### config.mk
export PLATFORM = ihp-sg13g2
export DESIGN_NAME = dcp_dump_flat
export DESIGN_NICKNAME = d
export VERILOG_FILES = /design/src/rtl/dcp_dump_if.sv /design/src/rtl/dcp_dump.sv /design/src/flat_wrapper.sv
export SDC_FILE = /design/constraint.sdc
export NUM_CORES = 1
export LEC_CHECK = 0
export BUFFER_PORTS_ARGS = -buffer_cell sg13g2_buf_2
export CORE_MARGIN = 20
export CORE_UTILIZATION = 51
export DETAILED_ROUTE_END_ITERATION = 7
export PLACE_DENSITY = 0.78
export SLEW_MARGIN = 20
export SYNTH_ARGS = -nofsm -noshare
export SYNTH_HDL_FRONTEND = slang
export SYNTH_SLANG_ARGS = --single-unit
### constraint.sdc
create_clock -name clk -period 3.8 [get_ports clk]
set_input_delay 0.38 -clock clk [delete_from_list [all_inputs] [get_ports clk]]
set_output_delay 0.38 -clock clk [all_outputs]
set_load 0.05 [all_outputs]
### src/rtl/dcp_dump_if.sv
// Command, SCAN, PRINT and memory signals of the memory dump block in one bundle.
// The slave modport is the dump block; master is whoever drives commands and serves it.
interface dcp_dump_if #(
    parameter int AW  = 32,
    parameter int DW  = 32,
    parameter int NCH = 2
);
    localparam int CHW = (NCH > 1) ? $clog2(NCH) : 1;

    logic               start;
    logic [CHW-1:0]     ch;
    logic               finish;
    logic               req_rx;
    logic               type_rx;
    logic               ack_rx;
    logic               flag_rx;
    logic [31:0]        din_rx;
    logic               req_tx;
    logic               type_tx;
    logic               ack_tx;
    logic [31:0]        dout_tx;
    logic [AW-1:0]      addr;
    logic [NCH*DW-1:0]  rd_data;
    logic [3:0]         state_dbg;

    // Handshakes: req_rx/req_tx are held high until the partner returns a one-cycle
    // ack; an ack seen while the matching req is low has no effect, and each req
    // drops the cycle after its ack.
    modport master (
        output start, ch, ack_rx, flag_rx, din_rx, ack_tx, rd_data,
        input  finish, req_rx, type_rx, req_tx, type_tx, dout_tx, addr, state_dbg
    );

    modport slave (
        input  start, ch, ack_rx, flag_rx, din_rx, ack_tx, rd_data,
        output finish, req_rx, type_rx, req_tx, type_tx, dout_tx, addr, state_dbg
    );
endinterface

### src/rtl/dcp_dump.sv
// Memory dump command: fetch a start address from SCAN, then print NWORDS lines
// "addr:data\n" through PRINT, reading one word per line from the selected channel.
module dcp_dump #(
    parameter int AW     = 32,
    parameter int DW     = 32,
    parameter int NCH    = 2,
    parameter int NWORDS = 8,
    parameter int STEP   = 4
) (
    input  logic      clk,
    input  logic      rstn,
    dcp_dump_if.slave bus
);
    localparam int CHW = (NCH > 1) ? $clog2(NCH) : 1;
    localparam int CW  = (NWORDS > 1) ? $clog2(NWORDS) : 1;

    typedef enum logic [3:0] {
        IDLE    = 4'd0,
        ARG     = 4'd1,
        RD      = 4'd2,
        P_ADDR  = 4'd3,
        P_COLON = 4'd4,
        P_DATA  = 4'd5,
        P_NL    = 4'd6,
        NEXT    = 4'd7,
        DONE    = 4'd8
    } state_t;

    state_t         state;
    state_t         state_n;
    logic [CHW-1:0] ch_r;
    logic [AW-1:0]  cur_addr;
    logic [AW-1:0]  last_addr;
    logic [31:0]    data_r;
    logic [CW-1:0]  cnt;
    logic           tx_done;
    logic [31:0]    rd_sel;
    logic [31:0]    addr_ext;
    logic           is_print;
    logic           req_tx_i;

    always_ff @(posedge clk or negedge rstn) begin
        if (!rstn) state <= IDLE;
        else       state <= state_n;
    end

    // tx_done marks the gap cycle after an ack, so req_tx always drops between prints.
    always_comb begin
        state_n = state;
        case (state)
            IDLE:    if (bus.start)  state_n = ARG;
            ARG:     if (bus.ack_rx) state_n = RD;
            RD:      state_n = P_ADDR;
            P_ADDR:  if (tx_done)    state_n = P_COLON;
            P_COLON: if (tx_done)    state_n = P_DATA;
            P_DATA:  if (tx_done)    state_n = P_NL;
            P_NL:    if (tx_done)    state_n = NEXT;
            NEXT:    state_n = (cnt == CW'(NWORDS - 1)) ? DONE : RD;
            DONE:    state_n = IDLE;
            default: state_n = IDLE;
        endcase
    end

    // Channels at or beyond NCH leave rd_sel at zero.
    always_comb begin
        rd_sel = '0;
        for (int k = 0; k < NCH; k++) begin
            if (ch_r == CHW'(k)) rd_sel[DW-1:0] = bus.rd_data[k*DW +: DW];
        end
    end

    always_comb begin
        addr_ext = '0;
        addr_ext[AW-1:0] = cur_addr;
    end

    always_comb begin
        is_print = (state == P_ADDR) || (state == P_COLON) ||
                   (state == P_DATA) || (state == P_NL);
        req_tx_i = is_print && !tx_done;
    end

    always_ff @(posedge clk or negedge rstn) begin
        if (!rstn) begin
            ch_r      <= '0;
            cur_addr  <= '0;
            last_addr <= '0;
            data_r    <= '0;
            cnt       <= '0;
            tx_done   <= 1'b0;
        end else begin
            if (state == IDLE && bus.start) ch_r <= bus.ch;
            if (state == ARG && bus.ack_rx) begin
                cur_addr <= bus.flag_rx ? last_addr
                                        : (bus.din_rx[AW-1:0] & ~AW'(STEP - 1));
                cnt      <= '0;
            end
            if (state == RD) data_r <= rd_sel;
            if (req_tx_i && bus.ack_tx) tx_done <= 1'b1;
            else if (tx_done)           tx_done <= 1'b0;
            if (state == NEXT) begin
                cur_addr <= cur_addr + AW'(STEP);
                cnt      <= cnt + 1'b1;
            end
            if (state == DONE) last_addr <= cur_addr;
        end
    end

    always_comb begin
        bus.req_rx    = (state == ARG);
        bus.type_rx   = (state == ARG);
        bus.req_tx    = req_tx_i;
        bus.type_tx   = (state == P_ADDR) || (state == P_DATA);
        bus.finish    = (state == DONE);
        bus.state_dbg = state;
        bus.addr      = '0;
        bus.dout_tx   = '0;
        if (is_print || state == RD || state == NEXT) bus.addr = cur_addr;
        case (state)
            P_ADDR:  bus.dout_tx = addr_ext;
            P_COLON: bus.dout_tx = 32'h0000_003A;
            P_DATA:  bus.dout_tx = data_r;
            P_NL:    bus.dout_tx = 32'h0000_000A;
            default: bus.dout_tx = '0;
        endcase
    end
endmodule

### src/flat_wrapper.sv
// flat-port wrapper written by rule: the top's interface ports become plain ports
module dcp_dump_flat 
#(
    parameter int AW     = 32,
    parameter int DW     = 32,
    parameter int NCH    = 2,
    parameter int NWORDS = 8,
    parameter int STEP   = 4
)
  (clk, rstn, bus_start, bus_ch, bus_ack_rx, bus_flag_rx, bus_din_rx, bus_ack_tx, bus_rd_data, bus_finish, bus_req_rx, bus_type_rx, bus_req_tx, bus_type_tx, bus_dout_tx, bus_addr, bus_state_dbg);
  dcp_dump_if #(.AW(AW), .DW(DW), .NCH(NCH)) bus_i ();
  input  logic clk;
  input  logic rstn;
  input wire logic [$bits(bus_i.start)-1:0] bus_start;
  input wire logic [$bits(bus_i.ch)-1:0] bus_ch;
  input wire logic [$bits(bus_i.ack_rx)-1:0] bus_ack_rx;
  input wire logic [$bits(bus_i.flag_rx)-1:0] bus_flag_rx;
  input wire logic [$bits(bus_i.din_rx)-1:0] bus_din_rx;
  input wire logic [$bits(bus_i.ack_tx)-1:0] bus_ack_tx;
  input wire logic [$bits(bus_i.rd_data)-1:0] bus_rd_data;
  output wire logic [$bits(bus_i.finish)-1:0] bus_finish;
  output wire logic [$bits(bus_i.req_rx)-1:0] bus_req_rx;
  output wire logic [$bits(bus_i.type_rx)-1:0] bus_type_rx;
  output wire logic [$bits(bus_i.req_tx)-1:0] bus_req_tx;
  output wire logic [$bits(bus_i.type_tx)-1:0] bus_type_tx;
  output wire logic [$bits(bus_i.dout_tx)-1:0] bus_dout_tx;
  output wire logic [$bits(bus_i.addr)-1:0] bus_addr;
  output wire logic [$bits(bus_i.state_dbg)-1:0] bus_state_dbg;
  assign bus_i.start = bus_start;
  assign bus_i.ch = bus_ch;
  assign bus_i.ack_rx = bus_ack_rx;
  assign bus_i.flag_rx = bus_flag_rx;
  assign bus_i.din_rx = bus_din_rx;
  assign bus_i.ack_tx = bus_ack_tx;
  assign bus_i.rd_data = bus_rd_data;
  assign bus_finish = bus_i.finish;
  assign bus_req_rx = bus_i.req_rx;
  assign bus_type_rx = bus_i.type_rx;
  assign bus_req_tx = bus_i.req_tx;
  assign bus_type_tx = bus_i.type_tx;
  assign bus_dout_tx = bus_i.dout_tx;
  assign bus_addr = bus_i.addr;
  assign bus_state_dbg = bus_i.state_dbg;
  dcp_dump #(.AW(AW), .DW(DW), .NCH(NCH), .NWORDS(NWORDS), .STEP(STEP)) u_core (.clk(clk), .rstn(rstn), .bus(bus_i));
endmodule
# == After elaboration in Yosys (flattened, before gate mapping) ==
# Cells that the tools add are included.
# word_totals
input_bits,103
ff_bits,105
mem_count,0
rom_bits,0
latch_bits,0
mem_bits_rw,0
out_inout_bits,73
wordCells,55
# op_classes
add_sub_neg,2
n_shift,0
n_reduce_logical,14
n_lt_le_gt_ge,0
n_eq_ne,15
div,0
bitwise,0
multipliers,0
n_mux,17
# ops
cell,n
two-way mux 32 bit,5
case mux 32 bit (4 select lines),1
"adder 32 x 3 -> 32 bit, second input constant",1
case mux 4 bit (8 select lines),1
two-way mux 4 bit,7
"equality test 4 x 3 -> 1 bit, second input constant",4
"equality test 4 x 2 -> 1 bit, second input constant",2
"!= test 2 x 1 -> 1 bit, second input constant",4
logical OR 1 bit,6
two-way mux 3 bit,2
AND reduction 6 bit,1
"equality test 4 x 1 -> 1 bit, second input constant",1
"equality test 4 bit, second input constant",1
logical AND 1 bit,4
logical NOT 4 bit,1
"!= test 2 bit, second input constant",2
"adder 3 x 1 -> 3 bit, second input constant",1
"equality test 3 bit, second input constant",1
nonzero test 2 bit,1
logical NOT 1 bit,1
two-way mux 1 bit,1

# == Longest topological paths before layout ==
# Gate-level depths: netlist of run 1.
# logic_depth
ltp_word,7
depth_mapped,8

# == Least setup slack after synthesis of run 1 ==
# OpenSTA, ideal clock, no wires.
# synth_timing
kind,register to output
startpoint,register u_core.state[0] (netlist: u_core.bus.state_dbg[0])
endpoint,output bus_dout_tx[24]
path_buffers,3
stages_incl_launch_ff,8
path_slack_ps,2129
arrival_time_ps,1291
required_ps,3420
path_cell_list,dfrbpq_1 > buf_2 > inv_1 > nor3_1 > buf_1 > buf_2 > a22oi_1 > inv_1
# synth_via
elab_chain_len,2
# synth_rtl
item,line,rtl
from (decl),dcp_dump.sv:29,state_t state;
from (signal assigned),dcp_dump.sv:44,else state <= state_n;
equality test 4 x 3 -> 1 bit / equality test 4 x 2 -> 1 bit (equally long branches),dcp_dump.sv:119,case (state)
case mux 32 bit (4 select lines) (*),dcp_dump.sv:119,
to (decl),flat_wrapper.sv:26,output wire logic [$bits(bus_i.dout_tx)-1:0] bus_dout_tx;
# Mark *: on every way between the ends. The rest lies on a longest branch, timed or not.

# == Worst setup path in the final report of run 1 ==
# layout_timing
startpoint,register u_core.state[0] (netlist: u_core.bus.state_dbg[0])
endpoint,output bus_dout_tx[18]
# Same word-level chain as after synthesis.

==> results of run 1 <==
==> state kept, by name, summed over array words and instances, names as in the netlist <==
| register | flops |
|---|---|
| u_core.data_r | 32 |
| u_core.cnt | 3 |
| u_core.addr_ext | 32 |
| u_core.last_addr | 32 |
| u_core.bus.state_dbg | 4 |
| u_core.ch_r | 1 |
| u_core.tx_done | 1 |
==> cells in the final DEF (no fill, tap or decap), drive strengths merged <==
cell / netlist / routed
buf: 70 / 272
dfrbpq: 105 / 105
o21ai: 77 / 77
nand2: 66 / 66
a21oi: 56 / 56
inv: 45 / 52
nor2b: 42 / 42
a22oi: 34 / 34
and2: 30 / 30
mux2: 30 / 30
nor2: 30 / 30
nor3: 30 / 30
nand2b: 23 / 23
a221oi: 21 / 21
nand3: 16 / 16
nor4: 9 / 9
nand4: 8 / 8
or2: 5 / 5
or4: 4 / 4
a21o: 3 / 3
xnor2: 3 / 3
and3: 2 / 2
and4: 1 / 1
nand3b: 1 / 1
xor2: 1 / 1
==> per-stage QoR <==
stage          total power, W  setup WS [ns]  instances  area (sq um)
2_1_floorplan         0.00387           2.13        712         11000
3_3_place_gp          0.00446           1.82        897         12500
5_1_grt               0.00574           1.26        921         13200
6_report              0.00549           1.45        921         13200
3_5_place_dp          0.00452           1.78        897         12500
4_1_cts               0.00549           1.45        921         13200
==> layer usage <==
metal / wire, microns / part of all wire (%) / vias to the layer above / GRT usage [%]
Metal5: 48 / 0.17 / - / 0
Metal4: 1460 / 5.3 / 14 / 0.352
Metal3: 12800 / 46 / 284 / 17.5
Metal2: 13300 / 48 / 2806 / 25.7
Metal1: - / - / 2950 / -
==> worst paths after layout <==
kind                                  endpoint                    start  slack (ns)  cells after the start
min reg2reg                u_core.last_addr[9]      u_core.last_addr[9]        0.28                      2
min in group asynchronous  u_core.last_addr[3]                     rstn        0.31                      1
max                            bus_dout_tx[18]  u_core.bus.state_dbg[0]        1.45                      8
max in group asynchronous    u_core.data_r[16]                     rstn        2.45                      5
max reg2reg                u_core.addr_ext[18]  u_core.bus.state_dbg[3]        1.91                      7
min                             u_core.tx_done               bus_ack_tx        0.23                      2
==> logic make-up (layout without fill, tap and decap cells) <==
logic type                after synthesis  count (layout)  synth area share [%]
muxes                                  30              30                  4.96
buffers and inverters                 115             324                  8.54
xor gates and xnor gates                4               4                 0.529
and+or+nand+nor                       267             267                  21.7
DFF                                   105             105                  46.8
AOI/OAI and AO/OA                     191             191                  17.5
==> power groups by stage <==
stage          logic [W]  clock network [W]  registers (W)
2_1_floorplan    0.00171                  0        0.00215
6_report         0.00225           0.000963        0.00228
4_1_cts          0.00225           0.000968        0.00227
3_3_place_gp     0.00219                  0        0.00227
5_1_grt          0.00243            0.00101        0.00231
3_5_place_dp     0.00224                  0        0.00229
==> worst max-delay path, delay by kind of cell (launching register included) <==
family                 cells  cell delay, ns
buffers and inverters      6            0.88
AND/OR/NAND/NOR            1            0.40
flip-flops                 1            0.27
AO/OA/AOI/OAI              1            0.12
==> area by class of cell <==
| type | instances | area, sq um | area share, % |
|---|---|---|---|
| clock buffers | 17 | 749 | 5.66 |
| multi-input cells | 492 | 4900 | 37.0 |
| inverters | 45 | 245 | 1.85 |
| repair buffers | 255 | 2160 | 16.3 |
| flip-flops and latches | 105 | 5140 | 38.8 |
| clock inverters | 7 | 38.1 | 0.288 |
==> metrics.md, run 1 <==
| Metric | Value |
|---|---|
| Clock Power Share | 17.5% |
| Slowest cell on crit path | nor3_1 |
| Reg clk slew, reported paths | 0.03 ns |
| Crit-path cells | inv_1 -> nor3_1 -> buf_1 -> buf_1 -> buf_1 -> a22oi_1 -> inv_1 -> buf_2 |
| Cells after Synth | 712 |
| Hold Path Class | in -> reg |
| Grt ovf | 0 |
| Post-synthesis sequential area ratio | 46.8% |
| Top area cells in the synthesized netlist | dfrbpq_1, o21ai_1, mux2_1 |
| Nets | 1019 |
| Post-synthesis net count | 815 |
| Synth Cell Area | 0.0110 sq mm |
| All-Layer GR Usage | 10.7% |
| H-tree depth | 4 |
| Switching Share | 39.2% |
| Synthesis Warnings | 1 |
| Hold WS | 0.232 ns |
| CP Max Fanout | 8 |
| Die span in y | 187 microns |
| Max cap viols | 0 |
| CTS tree | built |
| Area Growth Syn to Fin | 20.6% |
| Fmax achieved | 0.426 GHz |
| Most used cell, CP | buf_1 |
| Clock sink count | 105 |
| Final GP Congestion | 0.604 |
| Mapped Avg Cell Area | 15.4 sq um |
| # setup viols final | 0 |
| Slowest stage delay, CP | 0.40 ns |
| # resized after CTS | 0 |
| Clock Tree Root | buf_8 |
| Routed vias/inst | 6.57 |
| Drt first pass iters | 5 |
| Port bufs | 173 |
| TNS Setup | 0 ns |
| CTS Buffer Depth | 2 |
| Final Cycle Share | 61.8% |
| Number of top-level pins | 176 |
| Slew headroom | 82.2% |
| CP startpoint kind | flop |
| Hold Vio Cnt, Final | 0 |
| Post-CTS Setup Bufs | 0 |
| Row count | 38 |
| Primary FF master, synth | dfrbpq_1 |
| Die W | 187 microns |
| Diode count | 0 |
| Area of the core | 0.0210 sq mm |
| CTS buffer count | 17 |
| Largest net degree at the start of global routing | 17 |
| Comb power frac | 41.0% |
| RSZ-0062 raised after global routing | false |
| Ratio of cells with drive above 1 in the final layout | 21.6% |
| Leak Pwr | 573 nW |
| Cell taking the most area after synthesis | dfrbpq_1 |
| Initial antenna violation count | 0 |
| Post-DRT Antenna Nets | 0 |
| Vias | 6054 |
| Die area | 0.0349 sq mm |
| First-pass GRT wire length | 41700 microns |
| Setup Crit Path Kind | reg -> out |
| Maximum vdd drop | 4310 uV |
| Initial DRC Count | 449 |
| Post-CTS Hold Fix Bufs | 0 |
| Yosys cell types | 32 |
| Min cycle time layout | 2.35 ns |
| Slew @ Worst Pin | 0.447 ns |
| Total wire length | 27600 microns |
| FF+latch count, synth | 105 |
| Worst Path Required | 3.42 ns |
| Clk_skew | 0.00882 ns |
| Switching Power | 0.00216 W |
| Failing checks | fanout limit |
| Most frequent cell after synthesis | dfrbpq_1 |
| Max-fanout violation count | 1 |
| Tap cells | 0 |
| Int Power | 0.00334 W |
| Clock Latency Late Sink | 0.30 ns |
| Vias in the first global route | 6033 |
| Crit. End Element | primary output |
| Commonest cells post-synth | dfrbpq_1, o21ai_1, nand2_1 |
| Routed len/inst | 30.0 microns |
| Hpwl dp | 22400 microns |
| DRC errors left | 0 |
| Outcome | finished, violations left |
| Part of the power in registers | 41.5% |
| Initial core utilization | 52.2% |
| Fin. max-slew vios | 0 |
| Final Util | 63.0% |
| Pwr dens | 415 mW/mm^2 |
| Layout fillers | 1084 |
| Share of the synthesized area in the top cell type | 46.8% |
| Arrival time at the worst endpoint | 1.97 ns |
(Power assumes the default switching activity.)
==> run 2, diff against run 1 <==
Settings changed: CORE_UTILIZATION 51 to 49.
Clock period 3.8 ns to 1.9 ns, I/O delays scaled along.
==> run 2 against run 1 <==
The flow still finishes with violations (fanout limit). Total power up 100%. Sequential power up 100%. Critical path depth unchanged. Highest routed layer is now Metal4. Combinational power rose by 100%. Worst setup slack worse by 1.3 ns. Largest power group unchanged. Clock skew decreased by 0.0043 ns. Register-to-register slack got worse by 1.5 ns. Critical path type unchanged. Core utilization fell by 0.47 points.
==> metrics.md, run 2 (same netlist as run 1, synthesis figures left out) <==
| Metric | Value |
|---|---|
| Port bufs | 173 |
| Worst Path Required | 1.71 ns |
| First-pass GRT wire length | 40400 microns |
| H-tree depth | 4 |
| All-Layer GR Usage | 9.97% |
| Post-CTS Hold Fix Bufs | 0 |
| Routed len/inst | 28.9 microns |
| Max-fanout violation count | 1 |
| Clock Tree Root | buf_8 |
| Die W | 190 microns |
| Commonest non-fill, non-tap cell in the layout | buf_2 |
| Area of the core | 0.0214 sq mm |
| CTS buffer count | 17 |
| Post-route cell area | 0.0134 sq mm |
| Final Cycle Share | 91.9% |
| Number of top-level pins | 176 |
| Final GP Congestion | 0.608 |
| Setup Crit Path Kind | reg -> out |
| Vias in the first global route | 5802 |
| Tap cells | 0 |
| Post-CTS Setup Bufs | 0 |
| CP Max Fanout | 8 |
| Drt first pass iters | 4 |
| Diode count | 0 |
| Most frequent cells in the layout | buf_2, dfrbpq_1, buf_1, o21ai_1, nand2_1 |
| Largest net degree at the start of global routing | 17 |
| Sequential Area | 0.00514 sq mm |
| Routed vias/inst | 6.23 |
| Placed instance area | 0.0126 sq mm |
| Initial core utilization | 51.2% |
| Failing checks | fanout limit |
| Hold Vio Cnt, Final | 0 |
| Clk_skew | 0.00449 ns |
| Slew @ Worst Pin | 0.478 ns |
| Multi-input gate area | 0.00492 sq mm |
| Vias | 5821 |
| Row count | 38 |
| Hpwl dp | 21900 microns |
| Maximum vdd drop | 27800 uV |
| Fmax achieved | 0.573 GHz |
| Reg clk slew, reported paths | 0.03 ns |
| Post-DRT Antenna Nets | 0 |
| Slew headroom | 81.0% |
| Fin. max-slew vios | 0 |
| Min cycle time layout | 1.75 ns |
| Ratio of cells with drive above 1 in the final layout | 22.8% |
| Total wire length | 27000 microns |
| Arrival time at the worst endpoint | 1.56 ns |
| RSZ-0062 raised after global routing | false |
| CP startpoint kind | flop |
| CTS tree | built |
| Clock sink count | 105 |
| # setup viols final | 0 |
| Hold Path Class | in -> reg |
| TNS Setup | 0 ns |
| Final setup margin | 0.153 ns |
| Pwr dens | 820 mW/mm^2 |
| Leak Pwr | 581 nW |
| CTS Buffer Depth | 2 |
| Power Total | 0.0110 W |
| Outcome | finished, violations left |
| Initial antenna violation count | 0 |
| Pre-CTS WS | 0.443 ns |
| Max cap viols | 0 |
| Clock Latency Late Sink | 0.30 ns |
| Crit. End Element | primary output |
| Grt ovf | 0 |
| Hold WS | 0.0448 ns |
| Layout fillers | 1156 |
| Area Growth Syn to Fin | 22.0% |
| Initial DRC Count | 327 |
| Die span in y | 190 microns |
| Die area | 0.0360 sq mm |
| DRC errors left | 0 |
| Nets | 1032 |
-- run 2: changes by cell type in the layout (fill, tap and decap cells not counted) --
cell | previous run | this run
nor3_2 | 3 | 4
nor3_1 | 27 | 26
buf_1 | 82 | 84
buf_2 | 173 | 182
nor2_2 | 1 | 2
nand2b_1 | 23 | 22
nand2b_2 | 0 | 1
nor2_1 | 29 | 28
buf_8 | 1 | 3
-- run 2: path summary, 6_finish.rpt --
kind	from	end	slack [ns]	depth (start not counted)
worst max-delay path	u_core.bus.state_dbg[0]	bus_dout_tx[20]	0.15	8
worst min-delay path	bus_ack_tx	u_core.tx_done	0.04	2
worst max register to register	u_core.addr_ext[3]	u_core.addr_ext[23]	0.37	5
worst min register to register	u_core.last_addr[29]	u_core.last_addr[29]	0.28	2
max in group asynchronous	rstn	u_core.last_addr[7]	1.24	3
min in group asynchronous	rstn	u_core.addr_ext[2]	0.15	1
-- run 2: power breakdown --
| part | total, W | switching, W | internal (W) |
|---|---|---|---|
| clock | 0.00191 | 0.000642 | 0.00127 |
| combinational | 0.00453 | 0.00312 | 0.00141 |
| sequential | 0.00455 | 0.000519 | 0.00403 |
| total | 0.0110 | 0.00428 | 0.00671 |
-- run 2: area by class of cell --
cell class              instances  area share [%]
clock buffers                  17            5.59
clock inverters                 7           0.284
inverters                      45            1.83
multi-input cells             492            36.7
flip-flops and latches        105            38.4
repair buffers                268            17.2
-- run 2: repair_timing --
item / 4_1_cts / 5_1_grt
hold endpoints to repair: 0 / 0
endpoints found under the setup margin: 0 / 5
gates resized for setup: 0 / 3
-- run 2: worst max-delay path, cell delays in order, from the launching register on --
cell and delay [ns]:
dfrbpq_1 0.23, inv_1 0.15, nor3_1 0.14, buf_2 0.13, buf_1 0.12, buf_1 0.17
a22oi_1 0.12, inv_1 0.05, buf_2 0.15
-- run 2: per-layer routing --
layer / GRT usage [%] / wire [microns] / up-vias
Metal5: 0 / 0 / -
Metal4: 0.111 / 817 / 0
Metal3: 16.8 / 12900 / 163
Metal2: 23.8 / 13200 / 2678
Metal1: - / - / 2980
-- run 2: per-stage QoR --
step | instances | utilization (%)
after global routing | 934 | 62.5
after global placement | 910 | 58.8
after CTS | 934 | 62.4
after floorplan | 712 | -
final | 934 | 62.5
after detailed placement | 910 | 58.8
==> run 3, diff against run 2 <==
Settings changed: CORE_UTILIZATION 49 to 30, PLACE_DENSITY 0.78 to default.
==> run 3 against run 2 <==
The flow still finishes with violations (fanout limit). Final area up 0.87%. Total power rose by 1.3%. Maximum frequency is 0.15% lower. Via count is 0.29% higher. Clock skew up 0.0041 ns. Sequential power down 2%. Critical path type unchanged. Global-route usage is 2.7 points lower. Final cell count grew 1.6%. Core utilization decreased by 24 points. Combinational power is 4% higher.
==> metrics.md, run 3 (same netlist as run 1, synthesis figures left out) <==
| Metric | Value |
|---|---|
| Number of top-level pins | 176 |
| Hold Vio Cnt, Final | 0 |
| Final setup margin | 0.151 ns |
| Part of the power in registers | 40.3% |
| Clock sink count | 105 |
| CP startpoint kind | flop |
| Hold Path Class | in -> reg |
| Pre-CTS WS | 0.359 ns |
| Initial antenna violation count | 0 |
| Failing checks | fanout limit |
| Setup crit end | bus_addr[13] |
| Die area | 0.0535 sq mm |
| Initial DRC Count | 269 |
| Tap cells | 0 |
| Post-DRT Antenna Nets | 0 |
| Vias | 5838 |
| Crit. End Element | primary output |
| Nets | 1047 |
| Area Growth Syn to Fin | 23.1% |
| Largest net degree at the start of global routing | 17 |
| Drt first pass iters | 4 |
| Worst Path Required | 1.71 ns |
| Slew @ Worst Pin | 0.349 ns |
| Most frequent cells in the layout | buf_2, dfrbpq_1, buf_1, o21ai_1, nand2_1 |
| # setup viols final | 0 |
| Maximum vdd drop | 12300 uV |
| CTS tree | built |
| Slew headroom | 86.1% |
| Crit path launch | u_core.bus.state_dbg[2] |
| RSZ-0062 raised after global routing | false |
| Int Power | 0.00675 W |
| R2r worst-path depth | 5 |
| Port bufs | 173 |
| Clock Tree Root | buf_8 |
| CTS Buffer Depth | 2 |
| Slowest cell on crit path | nor2_1 |
| All-Layer GR Usage | 7.31% |
| CP Max Fanout | 7 |
| Routed len/inst | 31.4 microns |
| Vias in the first global route | 6073 |
| Post-route cell area | 0.0135 sq mm |
| Initial core utilization | 31.0% |
| First-pass GRT wire length | 43800 microns |
| Fmax achieved | 0.572 GHz |
| Diode count | 0 |
| DRC errors left | 0 |
| Routed vias/inst | 6.15 |
| TNS Setup | 0 ns |
| Grt ovf | 0 |
| Row count | 49 |
| Max cap viols | 0 |
| Min cycle time layout | 1.75 ns |
| Setup slack, reg-to-reg | 0.36 ns |
| Fin. max-slew vios | 0 |
| Clock Latency Late Sink | 0.30 ns |
| Leak Pwr | 1440 nW |
| Total wire length | 29800 microns |
| Hpwl dp | 24900 microns |
| Pwr dens | 823 mW/mm^2 |
| Max-fanout violation count | 1 |
| Die span in y | 231 microns |
| Post-CTS Hold Fix Bufs | 0 |
| CTS buffer count | 17 |
| Final Cycle Share | 92.1% |
| Comb power frac | 42.4% |
| Switching Power | 0.00437 W |
| Final GP Congestion | 0.573 |
| Outcome | finished, violations left |
| Clock Power Share | 17.3% |
| Area of the core | 0.0354 sq mm |
| Placed instance area | 0.0127 sq mm |
| Setup Crit Path Kind | reg -> out |
| Arrival time at the worst endpoint | 1.56 ns |
| Reg-to-reg endpoint | u_core.addr_ext[17] |
| Crit-path cells | nor2_1 -> nor2_1 -> buf_2 -> buf_1 -> and2_1 -> buf_2 |
| Commonest non-fill, non-tap cell in the layout | buf_2 |
| RR Startpoint | u_core.bus.state_dbg[2] |
| Ratio of cells with drive above 1 in the final layout | 22.3% |
| Clk_skew | 0.00861 ns |
| Switching Share | 39.3% |
| Slowest stage delay, CP | 0.30 ns |
| H-tree depth | 4 |
| Reg clk slew, reported paths | 0.03 ns |
| Die W | 231 microns |
==> run 3: cell types whose count changed in the layout (fill, tap and decap cells not counted), sizes merged <==
| cell | previous run | this run |
|---|---|---|
| buf | 285 | 300 |
==> run 3: power by group through the flow <==
stage	registers [W]	clock network (W)	logic [W]
2_1_floorplan	0.00431	0	0.00343
3_5_place_dp	0.00452	0	0.00474
4_1_cts	0.00449	0.00196	0.00476
5_1_grt	0.00456	0.00204	0.00512
3_3_place_gp	0.00451	0	0.00471
6_report	0.00448	0.00193	0.00472
==> run 3: cell type report <==
type | count | area [sq um]
fill | 2273 | 21900
sequential | 105 | 5140
multi-input combinational | 492 | 4910
timing repair buffer | 283 | 2430
clock buffer | 17 | 749
inverter | 45 | 245
clock inverter | 7 | 38.1
==> run 3: how the worst min path moves through the flow <==
stage,from,end,slack (ns),depth (start not counted)
floorplan,u_core.last_addr[17],u_core.last_addr[17],0.26,2
global placement,u_core.last_addr[29],u_core.last_addr[29],0.27,2
detailed placement,u_core.last_addr[6],u_core.last_addr[6],0.27,2
CTS,bus_ack_tx,u_core.tx_done,0.03,2
global route,bus_ack_tx,u_core.tx_done,0.03,2
finish,bus_ack_tx,u_core.tx_done,0.05,2
==> run 3: through the flow <==
step,total power [W],instances,util [%],hold WS [ns]
finish,0.0111,949,38.2,0.0531
global placement,0.00922,925,36.0,0.269
detailed placement,0.00927,925,36.0,0.274
CTS,0.0112,949,38.2,0.0348
floorplan,0.00774,712,-,0.260
global route,0.0117,949,38.2,0.0317
==> run 3: timing repair <==
item / CTS / global route
setup endpoints to repair: 0 / 21
setup buffers: 0 / 0
resized for setup: 0 / 3
==> run 3: worst max-delay path, delay by kind of cell (launching register included) <==
family                 cells  cell delay, ns
buffers and inverters      3            0.42
DFF                        1            0.21
and+or+nand+nor            3            0.63
==> run 3: layer usage <==
metal / global-route usage (%) / wire [microns] / up-vias
Metal4: 0.138 / 887 / 0
Metal1: - / - / 3003
Metal2: 16.8 / 14600 / 2708
Metal5: 0 / 0 / -
Metal3: 12.7 / 14400 / 127
